## config.mk

```make
export PLATFORM = asap7
export DESIGN_NAME = bomb_blast_flat
export DESIGN_NICKNAME = d
export VERILOG_FILES = /design/src/rtl/bomb_pkg.sv /design/src/rtl/bomb_blast_if.sv /design/src/rtl/bomb_blast_pixel_to_tile.sv /design/src/rtl/bomb_blast.sv /design/src/flat_wrapper.sv
export SDC_FILE = /design/constraint.sdc
export NUM_CORES = 1
export LEC_CHECK = 0
export BUFFER_PORTS_ARGS = -buffer_cell BUFx4_ASAP7_75t_R
export CAP_MARGIN = 15
export CORE_ASPECT_RATIO = 1.5
export CORE_MARGIN = 1.5
export CORE_UTILIZATION = 51
export CORNER = TC
export DETAILED_ROUTE_END_ITERATION = 6
export PLACE_DENSITY = 0.77
export SLEW_MARGIN = 20
export SYNTH_ARGS = -nofsm -noshare
export SYNTH_HDL_FRONTEND = slang
export SYNTH_SLANG_ARGS = --single-unit
```

## constraint.sdc

```tcl
# times in ps, capacitances in fF
create_clock -name clk -period 450 [get_ports clk]
set_input_delay 45 -clock clk [delete_from_list [all_inputs] [get_ports clk]]
set_output_delay 45 -clock clk [all_outputs]
set_load 0.5 [all_outputs]
```

## src/rtl/bomb_pkg.sv

```systemverilog
// -----------------------------------------------------------------------------
// bomb_pkg
// Shared definitions for the user-bomb controller and other board clients:
//   - bomb_state_t : controller state encoding (IDLE, FUSE, BLAST)
//   - board geometry (X_MATRIX, Y_MATRIX, TILE_ORDER, ROWS, COLUMNS), which
//     must match the object matrix
//   - tile index widths (COL_W for columns, ROW_W for rows)
//   - abs_diff6 : 6-bit unsigned absolute difference used by the blast compare
// -----------------------------------------------------------------------------
package bomb_pkg;

    typedef enum logic [1:0] {
        IDLE  = 2'd0,
        FUSE  = 2'd1,
        BLAST = 2'd2
    } bomb_state_t;

    localparam logic [10:0] X_MATRIX   = 11'h020;
    localparam logic [10:0] Y_MATRIX   = 11'h060;
    localparam int          TILE_ORDER = 5;
    localparam int          ROWS       = 11;
    localparam int          COLUMNS    = 17;

    localparam int COL_W = 5;
    localparam int ROW_W = 4;

    // Board extent in pixels, measured from the board's top-left corner.
    localparam logic [10:0] COL_SPAN = 11'(COLUMNS << TILE_ORDER);
    localparam logic [10:0] ROW_SPAN = 11'(ROWS << TILE_ORDER);

    // Operands are small tile indices, so the subtraction never wraps.
    function automatic logic [5:0] abs_diff6(input logic [5:0] a, input logic [5:0] b);
        return (a > b) ? (a - b) : (b - a);
    endfunction

endpackage

```

## src/rtl/bomb_blast_if.sv

```systemverilog
// -----------------------------------------------------------------------------
// bomb_blast_if
// Request/status bundle between the player logic (master) and the bomb
// controller (slave).
//   arm, arm_col, arm_row       : placement request (master -> slave)
//   bomb_active, blasting       : registered state decodes (slave -> master)
//   bomb_col, bomb_row          : latched bomb tile
//   fuse_left                   : remaining fuse frame ticks
//   blast_done                  : one-cycle pulse when the blast ends
// -----------------------------------------------------------------------------
interface bomb_blast_if;

    logic                          arm;
    logic [bomb_pkg::COL_W-1:0]    arm_col;
    logic [bomb_pkg::ROW_W-1:0]    arm_row;
    logic                          bomb_active;
    logic                          blasting;
    logic [bomb_pkg::COL_W-1:0]    bomb_col;
    logic [bomb_pkg::ROW_W-1:0]    bomb_row;
    logic [7:0]                    fuse_left;
    logic                          blast_done;

    modport master (
        output arm, arm_col, arm_row,
        input  bomb_active, blasting, bomb_col, bomb_row, fuse_left, blast_done
    );

    modport slave (
        input  arm, arm_col, arm_row,
        output bomb_active, blasting, bomb_col, bomb_row, fuse_left, blast_done
    );

endinterface

```

## src/rtl/bomb_blast_pixel_to_tile.sv

```systemverilog
// -----------------------------------------------------------------------------
// pixel_to_tile
// Combinational pixel-to-tile mapper for the board.
//   pixel_x, pixel_y : current pixel position
//   on_board         : pixel lies inside the board rectangle
//   tc, tr           : tile column/row of the pixel (0 when off the board)
// -----------------------------------------------------------------------------
module pixel_to_tile
    import bomb_pkg::*;
(
    input  logic [10:0]      pixel_x,
    input  logic [10:0]      pixel_y,
    output logic             on_board,
    output logic [COL_W-1:0] tc,
    output logic [ROW_W-1:0] tr
);

    logic [10:0] dx;
    logic [10:0] dy;

    assign dx = pixel_x - X_MATRIX;
    assign dy = pixel_y - Y_MATRIX;

    // The lower-bound test guards against dx/dy wrapping for pixels left of
    // or above the board.
    assign on_board = (pixel_x >= X_MATRIX) && (dx < COL_SPAN) &&
                      (pixel_y >= Y_MATRIX) && (dy < ROW_SPAN);

    assign tc = on_board ? dx[TILE_ORDER +: COL_W] : '0;
    assign tr = on_board ? dy[TILE_ORDER +: ROW_W] : '0;

endmodule

```

## src/rtl/bomb_blast.sv

```systemverilog
// -----------------------------------------------------------------------------
// bomb_blast
// Timed user-bomb controller. Accepts one arm request at a tile, burns a fuse
// of FUSE_FRAMES frame ticks, then flags a cross-shaped blast area through
// `explosion` for BLAST_FRAMES whole frames before returning to idle.
//
// Ports:
//   clk, rst          : clock and synchronous active-high reset
//   frame_tick        : one-cycle pulse per frame, before the first visible pixel
//   detonate          : (only with BOMB_REMOTE_DETONATE_EN) cut the fuse short
//   pixel_x, pixel_y  : VGA pixel counters
//   explosion         : registered, 1 clk after the pixel position
//   bus (slave)       : arm request in; bomb status out
//
// Optional feature macro: BOMB_REMOTE_DETONATE_EN adds the `detonate` input.
// -----------------------------------------------------------------------------
module bomb_blast
    import bomb_pkg::*;
#(
    parameter int FUSE_FRAMES  = 180,
    parameter int BLAST_FRAMES = 30,
    parameter int BLAST_RADIUS = 2
) (
    input  logic         clk,
    input  logic         rst,
    input  logic         frame_tick,
`ifdef BOMB_REMOTE_DETONATE_EN
    input  logic         detonate,
`endif
    input  logic [10:0]  pixel_x,
    input  logic [10:0]  pixel_y,
    output logic         explosion,
    bomb_blast_if.slave  bus
);

    localparam logic [7:0] FUSE_LOAD  = 8'(FUSE_FRAMES);
    localparam logic [7:0] BLAST_LOAD = 8'(BLAST_FRAMES);
    localparam logic [5:0] RADIUS     = 6'(BLAST_RADIUS);

    bomb_state_t      state_reg;
    logic [7:0]       fuse_reg;
    logic [7:0]       blast_cnt_reg;
    logic [COL_W-1:0] col_reg;
    logic [ROW_W-1:0] row_reg;
    logic             active_reg;
    logic             blasting_reg;
    logic             done_reg;
    logic             explosion_reg;

    logic             det;
    logic             arm_ok;
    logic             on_board;
    logic [COL_W-1:0] tc;
    logic [ROW_W-1:0] tr;
    logic [5:0]       dc;
    logic [5:0]       dr;
    logic             in_cross;

`ifdef BOMB_REMOTE_DETONATE_EN
    assign det = detonate;
`else
    assign det = 1'b0;
`endif

    assign arm_ok = bus.arm &&
                    (bus.arm_col < 5'(COLUMNS)) &&
                    (bus.arm_row < 4'(ROWS));

    pixel_to_tile u_tile (
        .pixel_x  (pixel_x),
        .pixel_y  (pixel_y),
        .on_board (on_board),
        .tc       (tc),
        .tr       (tr)
    );

    assign dc = abs_diff6({1'b0, tc}, {1'b0, col_reg});
    assign dr = abs_diff6({2'b00, tr}, {2'b00, row_reg});

    // Board edges clip the cross simply because off-board pixels never match.
    assign in_cross = on_board &&
                      (((tr == row_reg) && (dc <= RADIUS)) ||
                       ((tc == col_reg) && (dr <= RADIUS)));

    always_ff @(posedge clk) begin
        if (rst) begin
            state_reg     <= IDLE;
            fuse_reg      <= '0;
            blast_cnt_reg <= '0;
            col_reg       <= '0;
            row_reg       <= '0;
            active_reg    <= 1'b0;
            blasting_reg  <= 1'b0;
            done_reg      <= 1'b0;
            explosion_reg <= 1'b0;
        end else begin
            done_reg      <= 1'b0;
            explosion_reg <= (state_reg == BLAST) && in_cross;

            case (state_reg)
                IDLE: begin
                    // A simultaneous frame_tick is irrelevant here: the fuse
                    // simply starts full.
                    if (arm_ok) begin
                        state_reg  <= FUSE;
                        col_reg    <= bus.arm_col;
                        row_reg    <= bus.arm_row;
                        fuse_reg   <= FUSE_LOAD;
                        active_reg <= 1'b1;
                    end
                end

                FUSE: begin
                    // The expiring tick takes precedence over detonate so the
                    // blast still starts on a frame boundary.
                    if (frame_tick && (fuse_reg == 8'd1)) begin
                        state_reg     <= BLAST;
                        fuse_reg      <= '0;
                        blast_cnt_reg <= BLAST_LOAD;
                        active_reg    <= 1'b0;
                        blasting_reg  <= 1'b1;
                    end else if (det) begin
                        fuse_reg <= 8'd1;
                    end else if (frame_tick) begin
                        fuse_reg <= fuse_reg - 8'd1;
                    end
                end

                BLAST: begin
                    if (frame_tick) begin
                        if (blast_cnt_reg == 8'd1) begin
                            state_reg     <= IDLE;
                            blast_cnt_reg <= '0;
                            blasting_reg  <= 1'b0;
                            done_reg      <= 1'b1;
                        end else begin
                            blast_cnt_reg <= blast_cnt_reg - 8'd1;
                        end
                    end
                end

                default: begin
                    state_reg    <= IDLE;
                    active_reg   <= 1'b0;
                    blasting_reg <= 1'b0;
                end
            endcase
        end
    end

    assign explosion       = explosion_reg;
    assign bus.bomb_active = active_reg;
    assign bus.blasting    = blasting_reg;
    assign bus.bomb_col    = col_reg;
    assign bus.bomb_row    = row_reg;
    assign bus.fuse_left   = fuse_reg;
    assign bus.blast_done  = done_reg;

endmodule

```

## src/flat_wrapper.sv

```systemverilog
// flat-port wrapper written by rule: the top's interface ports become plain ports
module bomb_blast_flat import bomb_pkg::*;
#(
    parameter int FUSE_FRAMES  = 180,
    parameter int BLAST_FRAMES = 30,
    parameter int BLAST_RADIUS = 2
)
  (clk, rst, frame_tick, pixel_x, pixel_y, explosion, bus_arm, bus_arm_col, bus_arm_row, bus_bomb_active, bus_blasting, bus_bomb_col, bus_bomb_row, bus_fuse_left, bus_blast_done);
  bomb_blast_if bus_i ();
  input  logic clk;
  input  logic rst;
  input  logic frame_tick;
  input  logic [10:0] pixel_x;
  input  logic [10:0] pixel_y;
  output logic explosion;
  input wire logic [$bits(bus_i.arm)-1:0] bus_arm;
  input wire logic [$bits(bus_i.arm_col)-1:0] bus_arm_col;
  input wire logic [$bits(bus_i.arm_row)-1:0] bus_arm_row;
  output wire logic [$bits(bus_i.bomb_active)-1:0] bus_bomb_active;
  output wire logic [$bits(bus_i.blasting)-1:0] bus_blasting;
  output wire logic [$bits(bus_i.bomb_col)-1:0] bus_bomb_col;
  output wire logic [$bits(bus_i.bomb_row)-1:0] bus_bomb_row;
  output wire logic [$bits(bus_i.fuse_left)-1:0] bus_fuse_left;
  output wire logic [$bits(bus_i.blast_done)-1:0] bus_blast_done;
  assign bus_i.arm = bus_arm;
  assign bus_i.arm_col = bus_arm_col;
  assign bus_i.arm_row = bus_arm_row;
  assign bus_bomb_active = bus_i.bomb_active;
  assign bus_blasting = bus_i.blasting;
  assign bus_bomb_col = bus_i.bomb_col;
  assign bus_bomb_row = bus_i.bomb_row;
  assign bus_fuse_left = bus_i.fuse_left;
  assign bus_blast_done = bus_i.blast_done;
  bomb_blast #(.FUSE_FRAMES(FUSE_FRAMES), .BLAST_FRAMES(BLAST_FRAMES), .BLAST_RADIUS(BLAST_RADIUS)) u_core (.clk(clk), .rst(rst), .frame_tick(frame_tick), .pixel_x(pixel_x), .pixel_y(pixel_y), .explosion(explosion), .bus(bus_i));
endmodule
```

==> impl_metrics.json, run 1 <==
{
  "status": "completed",
  "syn-instance-count": 285,
  "start_util": 0.520,
  "totalNegativeSetupSlack_ps": 0,
  "highest_layer": "M5",
  "placed_cells": 396,
  "core_um2": 66.9,
  "gp_congestion": 0.567,
  "hold-worst-slack_ps": 14.2,
  "synth_cell_type_count": 40,
  "yosysSeqAreaShare": 0.260,
  "wl_m4_um": 44,
  "p_seq_frac": 0.415,
  "grt_max_degree": 23,
  "areaGrowthSynthToFinish_pct": 19.1,
  "dpl-instance-area_um2": 40.6,
  "worstSetupStartpoint": "pixel_x[6]",
  "hold_path_class": "input pin to flip-flop",
  "utilization": 0.619,
  "ys_warn_count": 1,
  "antenna_cells": 0,
  "clkSinkCount": 31,
  "arrival_ps": 443,
  "sw_frac_of_total": 0.300,
  "hpwl_um": 557,
  "ys.flop_type": "DFFHQNx1",
  "critPathSlowestCell": "OR5x1",
  "async_reset_ff_frac": 0,
  "tightest_slew_ps": 131,
  "io_buffers": 45,
  "holdBufCountCts": 0,
  "fin_crit_ps": 395,
  "crit_cells": 10,
  "finClkSkew_ps": 4.93,
  "pin_count": 56,
  "clk_latency_ps": 52,
  "fin_crit_sh": 0.877,
  "crit_path_end": "u_core.explosion$_SDFF_PP0_",
  "die_y_um": 13.1,
  "rsz0062_at_grt": "no",
  "grt_use_total": 0.0665,
  "internal_power_uw": 161,
  "numCtsBuffers": 5,
  "drt_iter0_drc": 53,
  "cts_resized": 0,
  "cts_tree": "done",
  "r2r_end": "u_core.blast_cnt_reg[7]$_SDFFE_PP0P_",
  "ctsHtreeMaxLevel": 2,
  "end_kind": "flip-flop",
  "maxSlewViolCount": 0,
  "power_switching_uw": 68.9,
  "via_count": 2591,
  "dieArea_um2": 128,
  "grt_pass1_vias": 2564,
  "avgViaCountPerCell": 6.41,
  "synth_top_area_share": 0.260,
  "synthesis.nets": 322,
  "crit_chain": "BUFx4 -> OR3x1 -> AOI211x1 -> AND3x2 -> XNOR2x2 -> OR5x1 -> AND2x4 -> OR5x1 -> OA211x2 -> AO33x2",
  "cts.clk_slew.worst_paths_ps": 33,
  "synth_area_leaders": "DFFHQNx1 26%, XNOR2x2 8.3%, OA211x2 5.7%",
  "synth-seq-cells": 31,
  "num_rows": 37,
  "worstPathMaxFanout": 8,
  "max_stage_delay_ps": 55,
  "ir_worst_vdd_v": 0.00162,
  "r2r_slack_ps": 69,
  "wl_m3_um": 369,
  "fmax_mhz": 2530,
  "power.share.clock": 0.239,
  "critPathLaunchType": "input pin",
  "syn-cell-area_um2": 34.8,
  "final_area_um2": 41.4,
  "criticalPathCategory": "input pin to flip-flop",
  "finalHoldViolCount": 0,
  "cts.path.max_buffers": 2,
  "post_layout_nonfiller_instances": 404,
  "reg2reg_from": "u_core.bus.fuse_left[0]$_SDFFE_PP0P_",
  "slew_headroom": 0.591,
  "critPathTopFamily": "simple AND/OR/NAND/NOR gates",
  "pwr-share-comb": 0.346,
  "cp_common_cell": "OR5x1",
  "grt_pass1_wl_mm": 1.16,
  "die_w_um": 9.74,
  "powerDensity_nw_per_um2": 5550,
  "post-route-drc-count": 0,
  "critical_path_buf_inv_count": 1,
  "wl_m2_um": 243,
  "crit_required_ps": 499,
  "ant_nets": 0,
  "maxCapViolCount": 0,
  "wl_per_cell_um": 1.69,
  "postCtsSetupBuffers": 0,
  "avgSynthCellArea_um2": 0.122,
  "cts-root-buf": "BUFx2",
  "drive_gt1_frac": 0.488,
  "grt_overflow": 0,
  "post-synth-top-area-cell": "DFFHQNx1",
  "power_leakage_uw": 0.0399,
  "setup_viol": 0,
  "wl_um": 681,
  "r2r_cells": 9,
  "first_pass_iters": 4,
  "nets": 366
}
synthesized netlist by cell type, types with 2 or more instances:
| cell | count |
|---|---|
| INVx1 | 39 |
| OA22x2 | 2 |
| AND2x2 | 20 |
| AND4x1 | 8 |
| AO221x1 | 3 |
| MAJx2 | 6 |
| XOR2x2 | 5 |
| OA21x2 | 19 |
| BUFx3 | 2 |
| OR4x1 | 4 |
| OAI21x1 | 2 |
| FAx1 | 2 |
| OR2x2 | 7 |
| AND3x1 | 19 |
| OR5x1 | 3 |
| BUFx8 | 2 |
| NAND3x1 | 3 |
| BUFx6f | 2 |
| OR3x1 | 8 |
| OA211x2 | 17 |
| AND5x1 | 2 |
| NAND2x1 | 11 |
| BUFx2 | 8 |
| XNOR2x1 | 2 |
| AOI21x1 | 3 |
| AO32x1 | 2 |
| DFFHQNx1 | 31 |
| AO21x1 | 13 |
| NOR2x1 | 11 |
| XNOR2x2 | 18 |
| AOI211x1 | 2 |
worst min path at each step:
stage | from | to | cells after the start
5_1_grt | rst | u_core.state_reg[1]$_SDFFE_PP0P_ | 2
3_5_place_dp | u_core.bus.bomb_active$_SDFFE_PP0P_ | u_core.bus.bomb_active$_SDFFE_PP0P_ | 2
3_3_place_gp | u_core.bus.bomb_active$_SDFFE_PP0P_ | u_core.bus.bomb_active$_SDFFE_PP0P_ | 2
6_report | rst | u_core.bus.fuse_left[0]$_SDFFE_PP0P_ | 2
2_1_floorplan | bus_arm_col[4] | u_core.bus.bomb_col[4]$_SDFFE_PP0P_ | 1
4_1_cts | rst | u_core.state_reg[1]$_SDFFE_PP0P_ | 2
layout make-up:
class                           count  area [µm²]
Inverter                           39        1.71
Sequential cell                    31        9.04
Timing Repair Buffer               51        5.12
Fill cell                         374        25.5
Clock buffer                        7       0.685
Multi-Input combinational cell    201        22.6
Tap cell                           74        2.16
Clock inverter                      1      0.0729
cells by family (layout without fill, tap and decap cells):
family / Yosys count / after routing / synth area share
AND/OR/NAND/NOR: 99 / 99 / 0.268
XOR/XNOR: 25 / 25 / 0.116
adder cells (fa/ha/maj): 8 / 8 / 0.0344
flip-flops: 31 / 31 / 0.260
AO/OA/AOI/OAI: 69 / 69 / 0.232
buffers and inverters: 53 / 98 / 0.0893
worst register-to-register path, stage by stage, from the launching register on:
cell and delay [ps]:
DFFHQNx1 70, INVx1 20, AND5x1 38, AND5x1 56, AND2x2 38, OA21x2 32, AND3x1 35, AND3x1 33
XNOR2x2 37, AND2x2 19
cells in the final DEF (no fill, tap or decap), drive strengths merged, types with 2 or more instances in the layout:
| cell | count |
|---|---|
| AND2 | 21 |
| AND3 | 20 |
| AND4 | 8 |
| AND5 | 2 |
| AO21 | 13 |
| AO221 | 3 |
| AO32 | 2 |
| AOI21 | 3 |
| AOI211 | 2 |
| BUF | 58 |
| DFFHQN | 31 |
| FA | 2 |
| INV | 40 |
| MAJ | 6 |
| NAND2 | 11 |
| NAND3 | 3 |
| NOR2 | 11 |
| OA21 | 19 |
| OA211 | 17 |
| OA22 | 2 |
| OAI21 | 2 |
| OR2 | 7 |
| OR3 | 8 |
| OR4 | 4 |
| OR5 | 4 |
| XNOR2 | 20 |
| XOR2 | 5 |
power groups by stage:
| stage | Sequential (µW) | Combinational, µW | Clock (µW) |
|---|---|---|---|
| floorplan | 97.3 | 61.9 | 0 |
| global placement | 98.9 | 79.2 | 0 |
| detailed placement | 98.9 | 79.6 | 0 |
| CTS | 95.4 | 79.9 | 55.6 |
| global route | 96.0 | 83.4 | 58.5 |
| finish | 95.4 | 79.6 | 54.9 |
per-layer routing:
layer	vias up	GRT usage
M7	-	0
M6	0	0
M5	0	0.0212
M4	31	0.0190
M3	113	0.149
M2	1376	0.130
M1	1071	-
metrics by stage:
stage	setup WS [ps]	total power (µW)
finish	55.5	230
global route	54.6	238
CTS	59.3	231
detailed placement	2.40	179
global placement	4.20	178
floorplan	13.6	159
(Power assumes the default switching activity.)
==> run 2, diff against run 1 <==
==> constraint.sdc (replaced) <==
# times in ps, capacitances in fF
create_clock -name clk -period 450 [get_ports clk]
set_input_delay 90 -clock clk [delete_from_list [all_inputs] [get_ports clk]]
set_output_delay 90 -clock clk [all_outputs]
set_load 0.5 [all_outputs]
==> impl_metrics.json, run 2 (same netlist as run 1, synthesis figures left out) <==
{
  "layout_commonest_cell": "BUFx4",
  "maxCapViolCount": 0,
  "multi_input_area_um2": 22.7,
  "setup_viol": 0,
  "avgViaCountPerCell": 6.47,
  "cts-root-buf": "BUFx2",
  "hpwl_um": 591,
  "clk_latency_ps": 52,
  "hold_path_class": "input pin to flip-flop",
  "placed_cells": 417,
  "worstPathMaxFanout": 8,
  "nFillCells": 429,
  "dpl-instance-area_um2": 42.7,
  "reg2reg_from": "u_core.bus.fuse_left[0]$_SDFFE_PP0P_",
  "postCtsSetupBuffers": 0,
  "drive_gt1_frac": 0.519,
  "critPathLaunchType": "input pin",
  "most-common-layout-cells": "45 x BUFx4, 39 x INVx1, 31 x DFFHQNx1, 25 x BUFx3, 20 x AND2x2",
  "drt_iter0_drc": 51,
  "crit_required_ps": 498,
  "critical_path_buf_inv_count": 3,
  "grt_max_degree": 23,
  "holdBufCountCts": 0,
  "cp_common_cell": "OR5x1",
  "fmax_mhz": 2430,
  "utilization": 0.650,
  "max_stage_delay_ps": 53,
  "worstSetupStartpoint": "pixel_x[6]",
  "grt_overflow": 0,
  "fin_crit_ps": 411,
  "final_area_um2": 43.5,
  "wl_per_cell_um": 1.67,
  "core_um2": 66.9,
  "nets": 387,
  "r2r_end": "u_core.blast_cnt_reg[7]$_SDFFE_PP0P_",
  "gp_congestion": 0.583,
  "crit_chain": "BUFx4 -> OR3x1 -> AOI211x1 -> BUFx6f -> BUFx3 -> AND2x2 -> AND3x1 -> OR5x1 -> AND2x4 -> OR5x1 -> OA211x2 -> AO33x2",
  "arrival_ps": 459,
  "numCtsBuffers": 5,
  "ant_nets": 0,
  "wl_um": 708,
  "pin_count": 56,
  "maxSlewViolCount": 0,
  "fin_crit_sh": 0.913,
  "worstHoldPathCells": 2,
  "total_power_uw": 236,
  "grt_pass1_wl_mm": 1.16,
  "finClkSkew_ps": 5.00,
  "dieArea_um2": 128,
  "cts.clk_slew.worst_paths_ps": 31,
  "critPathSlowestCell": "OR5x1",
  "io_buffers": 45,
  "min_to": "u_core.state_reg[1]$_SDFFE_PP0P_",
  "grt_use_total": 0.0671,
  "pre_cts_ws_ps": -14.3,
  "tightest_slew_ps": 130,
  "first_pass_iters": 3,
  "cts_resized": 0,
  "slew_headroom": 0.593,
  "powerDensity_nw_per_um2": 5440,
  "cts_tree": "done",
  "areaGrowthSynthToFinish_pct": 25.0,
  "clkSinkCount": 31,
  "grt_pass1_vias": 2743,
  "r2r_slack_ps": 87,
  "antenna_cells": 0,
  "die_w_um": 9.74,
  "post-route-drc-count": 0,
  "status": "completed",
  "r2r_cells": 9,
  "final-seq-area_um2": 9.04,
  "die_y_um": 13.1,
  "end_kind": "flip-flop",
  "finalHoldViolCount": 0,
  "ir_worst_vdd_v": 0.00159,
  "start_util": 0.520,
  "cts.path.max_buffers": 2,
  "critPathTopFamily": "simple AND/OR/NAND/NOR gates",
  "post_layout_nonfiller_instances": 425,
  "via_count": 2749,
  "ctsHtreeMaxLevel": 2,
  "criticalPathCategory": "input pin to flip-flop",
  "rsz0062_at_grt": "no",
  "setup_ws_ps": 39.2,
  "num_rows": 37,
  "worstHoldStart": "rst",
  "power_leakage_uw": 0.0434
}
-- run 2: cell count changes in the layout (fill, tap and decap cells not counted), sizes merged --
| cell | change |
|---|---|
| BUF | +21 |
-- run 2: layout make-up --
type                            instances  area share
Clock buffer                            7      0.0158
Clock inverter                          1     0.00168
Inverter                               39      0.0392
Multi-Input combinational cell        201       0.523
Sequential cell                        31       0.208
Tap cell                               74      0.0496
Timing Repair Buffer                   72       0.163
-- run 2: power by group --
part | internal [µW] | switching, µW
Combinational | 52.2 | 34.1
Clock | 25.5 | 29.2
Sequential | 88.4 | 7.09
Total | 166 | 70.4
-- run 2: metrics by stage --
| step | hold slack (ps) | TNS, ps |
|---|---|---|
| 2_1_floorplan | 67.8 | -10.1 |
| 3_3_place_gp | 69.9 | -11.7 |
| 3_5_place_dp | 71.2 | -14.3 |
| 4_1_cts | 58.7 | 0 |
| 5_1_grt | 56.8 | 0 |
| 6_report | 58.8 | 0 |
-- run 2: how the worst max path moves through the flow --
stage / to / cells past startpoint
floorplan: u_core.explosion$_SDFF_PP0_ / 11
global placement: u_core.explosion$_SDFF_PP0_ / 13
detailed placement: u_core.explosion$_SDFF_PP0_ / 13
CTS: u_core.explosion$_SDFF_PP0_ / 12
global route: u_core.explosion$_SDFF_PP0_ / 12
finish: u_core.explosion$_SDFF_PP0_ / 12
-- run 2: routing by layer --
layer,track usage,part of all wire,wire length (µm)
M7,0,0,0
M4,0.0162,0.055,39
M2,0.118,0.34,241
M5,0.0228,0.038,27
M6,0,0,0
M3,0.163,0.56,399
-- run 2: worst reg2reg max path, stage by stage, from the launching register on --
cell and delay, ps:
DFFHQNx1 70, INVx1 20, AND5x1 38, AND5x1 45
AND2x2 31, OA21x2 32, AND3x1 36, AND3x1 33
XNOR2x2 37, AND2x2 19
==> run 3, diff against run 2 <==
- CORE_UTILIZATION: 51 -> 52
- CTS_BUF_LIST: default -> BUFx4_ASAP7_75t_R BUFx8_ASAP7_75t_R
- CTS_CLUSTER_DIAMETER: default -> 40
- PLACE_DENSITY: 0.77 -> 0.8
==> impl_metrics.json, run 3 (same netlist as run 1, synthesis figures left out) <==
{
  "die_w_um": 9.68,
  "r2r_slack_ps": 89,
  "tightest_slew_ps": 129,
  "cts.path.max_buffers": 2,
  "cp_common_cell": "OR5x1",
  "critPathSlowestCell": "OR5x1",
  "clk_latency_ps": 54,
  "cts_resized": 0,
  "layout_commonest_cell": "BUFx4",
  "core_um2": 64.6,
  "fin_crit_sh": 0.912,
  "fin_crit_ps": 410,
  "cts.clk_slew.worst_paths_ps": 21,
  "antenna_cells": 0,
  "crit_chain": "BUFx4 -> OR3x1 -> AOI211x1 -> BUFx6f -> AND3x4 -> XNOR2x2 -> OR5x1 -> AND2x4 -> OR5x1 -> OA211x2 -> AO33x2",
  "maxSlewViolCount": 0,
  "rsz0062_at_grt": "no",
  "wl_per_cell_um": 1.67,
  "placed_cells": 418,
  "num_rows": 36,
  "first_pass_iters": 4,
  "wl_um": 711,
  "critical_path_buf_inv_count": 2,
  "crit_cells": 11,
  "total_power_uw": 240,
  "finalHoldViolCount": 0,
  "die_y_um": 13.0,
  "ctsHtreeMaxLevel": 2,
  "dieArea_um2": 126,
  "most-common-layout-cells": "50 x BUFx4, 39 x INVx1, 31 x DFFHQNx1, 27 x BUFx3, 20 x AND2x2",
  "critPathTopFamily": "simple AND/OR/NAND/NOR gates",
  "powerDensity_nw_per_um2": 5490,
  "drt_iter0_drc": 62,
  "max_stage_delay_ps": 54,
  "postCtsSetupBuffers": 0,
  "utilization": 0.678,
  "setup_viol": 0,
  "start_util": 0.539,
  "ant_nets": 0,
  "grt_pass1_wl_mm": 1.18,
  "fmax_mhz": 2440,
  "grt_pass1_vias": 2671,
  "slew_headroom": 0.596,
  "finClkSkew_ps": 3.27,
  "maxCapViolCount": 0,
  "end_kind": "flip-flop",
  "io_buffers": 45,
  "arrival_ps": 460,
  "cts-root-buf": "BUFx4",
  "worstHoldPathCells": 2,
  "numCtsBuffers": 5,
  "areaGrowthSynthToFinish_pct": 25.9,
  "via_count": 2711,
  "r2r_cells": 9,
  "hold-worst-slack_ps": 60.3,
  "avgViaCountPerCell": 6.36,
  "power_leakage_uw": 0.0439,
  "holdBufCountCts": 0,
  "hold_path_class": "input pin to flip-flop",
  "drive_gt1_frac": 0.523,
  "pin_count": 56,
  "final_area_um2": 43.8,
  "hpwl_um": 592,
  "nets": 390,
  "cts_tree": "done",
  "grt_overflow": 0,
  "worstPathMaxFanout": 9,
  "clkSinkCount": 31,
  "grt_use_total": 0.0718,
  "crit_required_ps": 500,
  "grt_max_degree": 23,
  "criticalPathCategory": "input pin to flip-flop",
  "gp_congestion": 0.579,
  "status": "completed",
  "post-route-drc-count": 0,
  "ir_worst_vdd_v": 0.00138,
  "dpl-instance-area_um2": 43.0,
  "post_layout_nonfiller_instances": 426,
  "critPathLaunchType": "input pin"
}
## run 3: cell types whose count changed in the layout (fill, tap and decap cells not counted)
| cell | change |
|---|---|
| BUFx10 | -1 |
| BUFx4 | +5 |
| BUFx8 | +1 |
| BUFx6f | +1 |
| BUFx3 | +2 |
| INVx2 | +1 |
| BUFx2 | -5 |
| BUFx4f | -1 |
## run 3: cell type report
type	count	area, µm²
Tap cell	72	2.10
Fill cell	386	20.8
Sequential cell	31	9.04
Multi-Input combinational cell	201	22.7
Timing Repair Buffer	75	7.39
Clock inverter	2	0.131
Inverter	39	1.71
Clock buffer	6	0.685
## run 3: per-layer routing
layer / global-route usage / up-vias / routed length, µm
M3: 0.173 / 123 / 409
M2: 0.130 / 1436 / 228
M7: 0 / - / 0
M4: 0.0228 / 33 / 54
M1: - / 1119 / -
M5: 0.0156 / 0 / 19
M6: 0 / 0 / 0
## run 3: power breakdown
| part | leakage, µW | internal [µW] | switching (µW) |
|---|---|---|---|
| sequential | 0.00688 | 88.7 | 6.97 |
| clock | 0.000964 | 28.9 | 28.4 |
| combinational | 0.0361 | 52.8 | 34.4 |
## run 3: final timing paths
check | start | endpoint
min reg2reg | u_core.bus.bomb_active$_SDFFE_PP0P_ | u_core.bus.bomb_active$_SDFFE_PP0P_
max | pixel_x[6] | u_core.explosion$_SDFF_PP0_
min | rst | u_core.state_reg[1]$_SDFFE_PP0P_
max reg2reg | u_core.bus.fuse_left[0]$_SDFFE_PP0P_ | u_core.blast_cnt_reg[7]$_SDFFE_PP0P_
## run 3: stage by stage
| step | setup TNS (ps) | setup WS [ps] |
|---|---|---|
| floorplan | -10.1 | -10.1 |
| global placement | -12.1 | -12.1 |
| detailed placement | -13.2 | -13.2 |
| CTS | 0 | 42.3 |
| global route | 0 | 35.7 |
| finish | 0 | 39.5 |
## run 3: worst register-to-register path, delay by kind of cell, from the launching register on
family / cells / stage delay (ps)
AOI/OAI and AO/OA: 1 / 32
xor gates and xnor gates: 1 / 37
buffers and inverters: 1 / 22
DFF: 1 / 67
and+or+nand+nor: 6 / 202
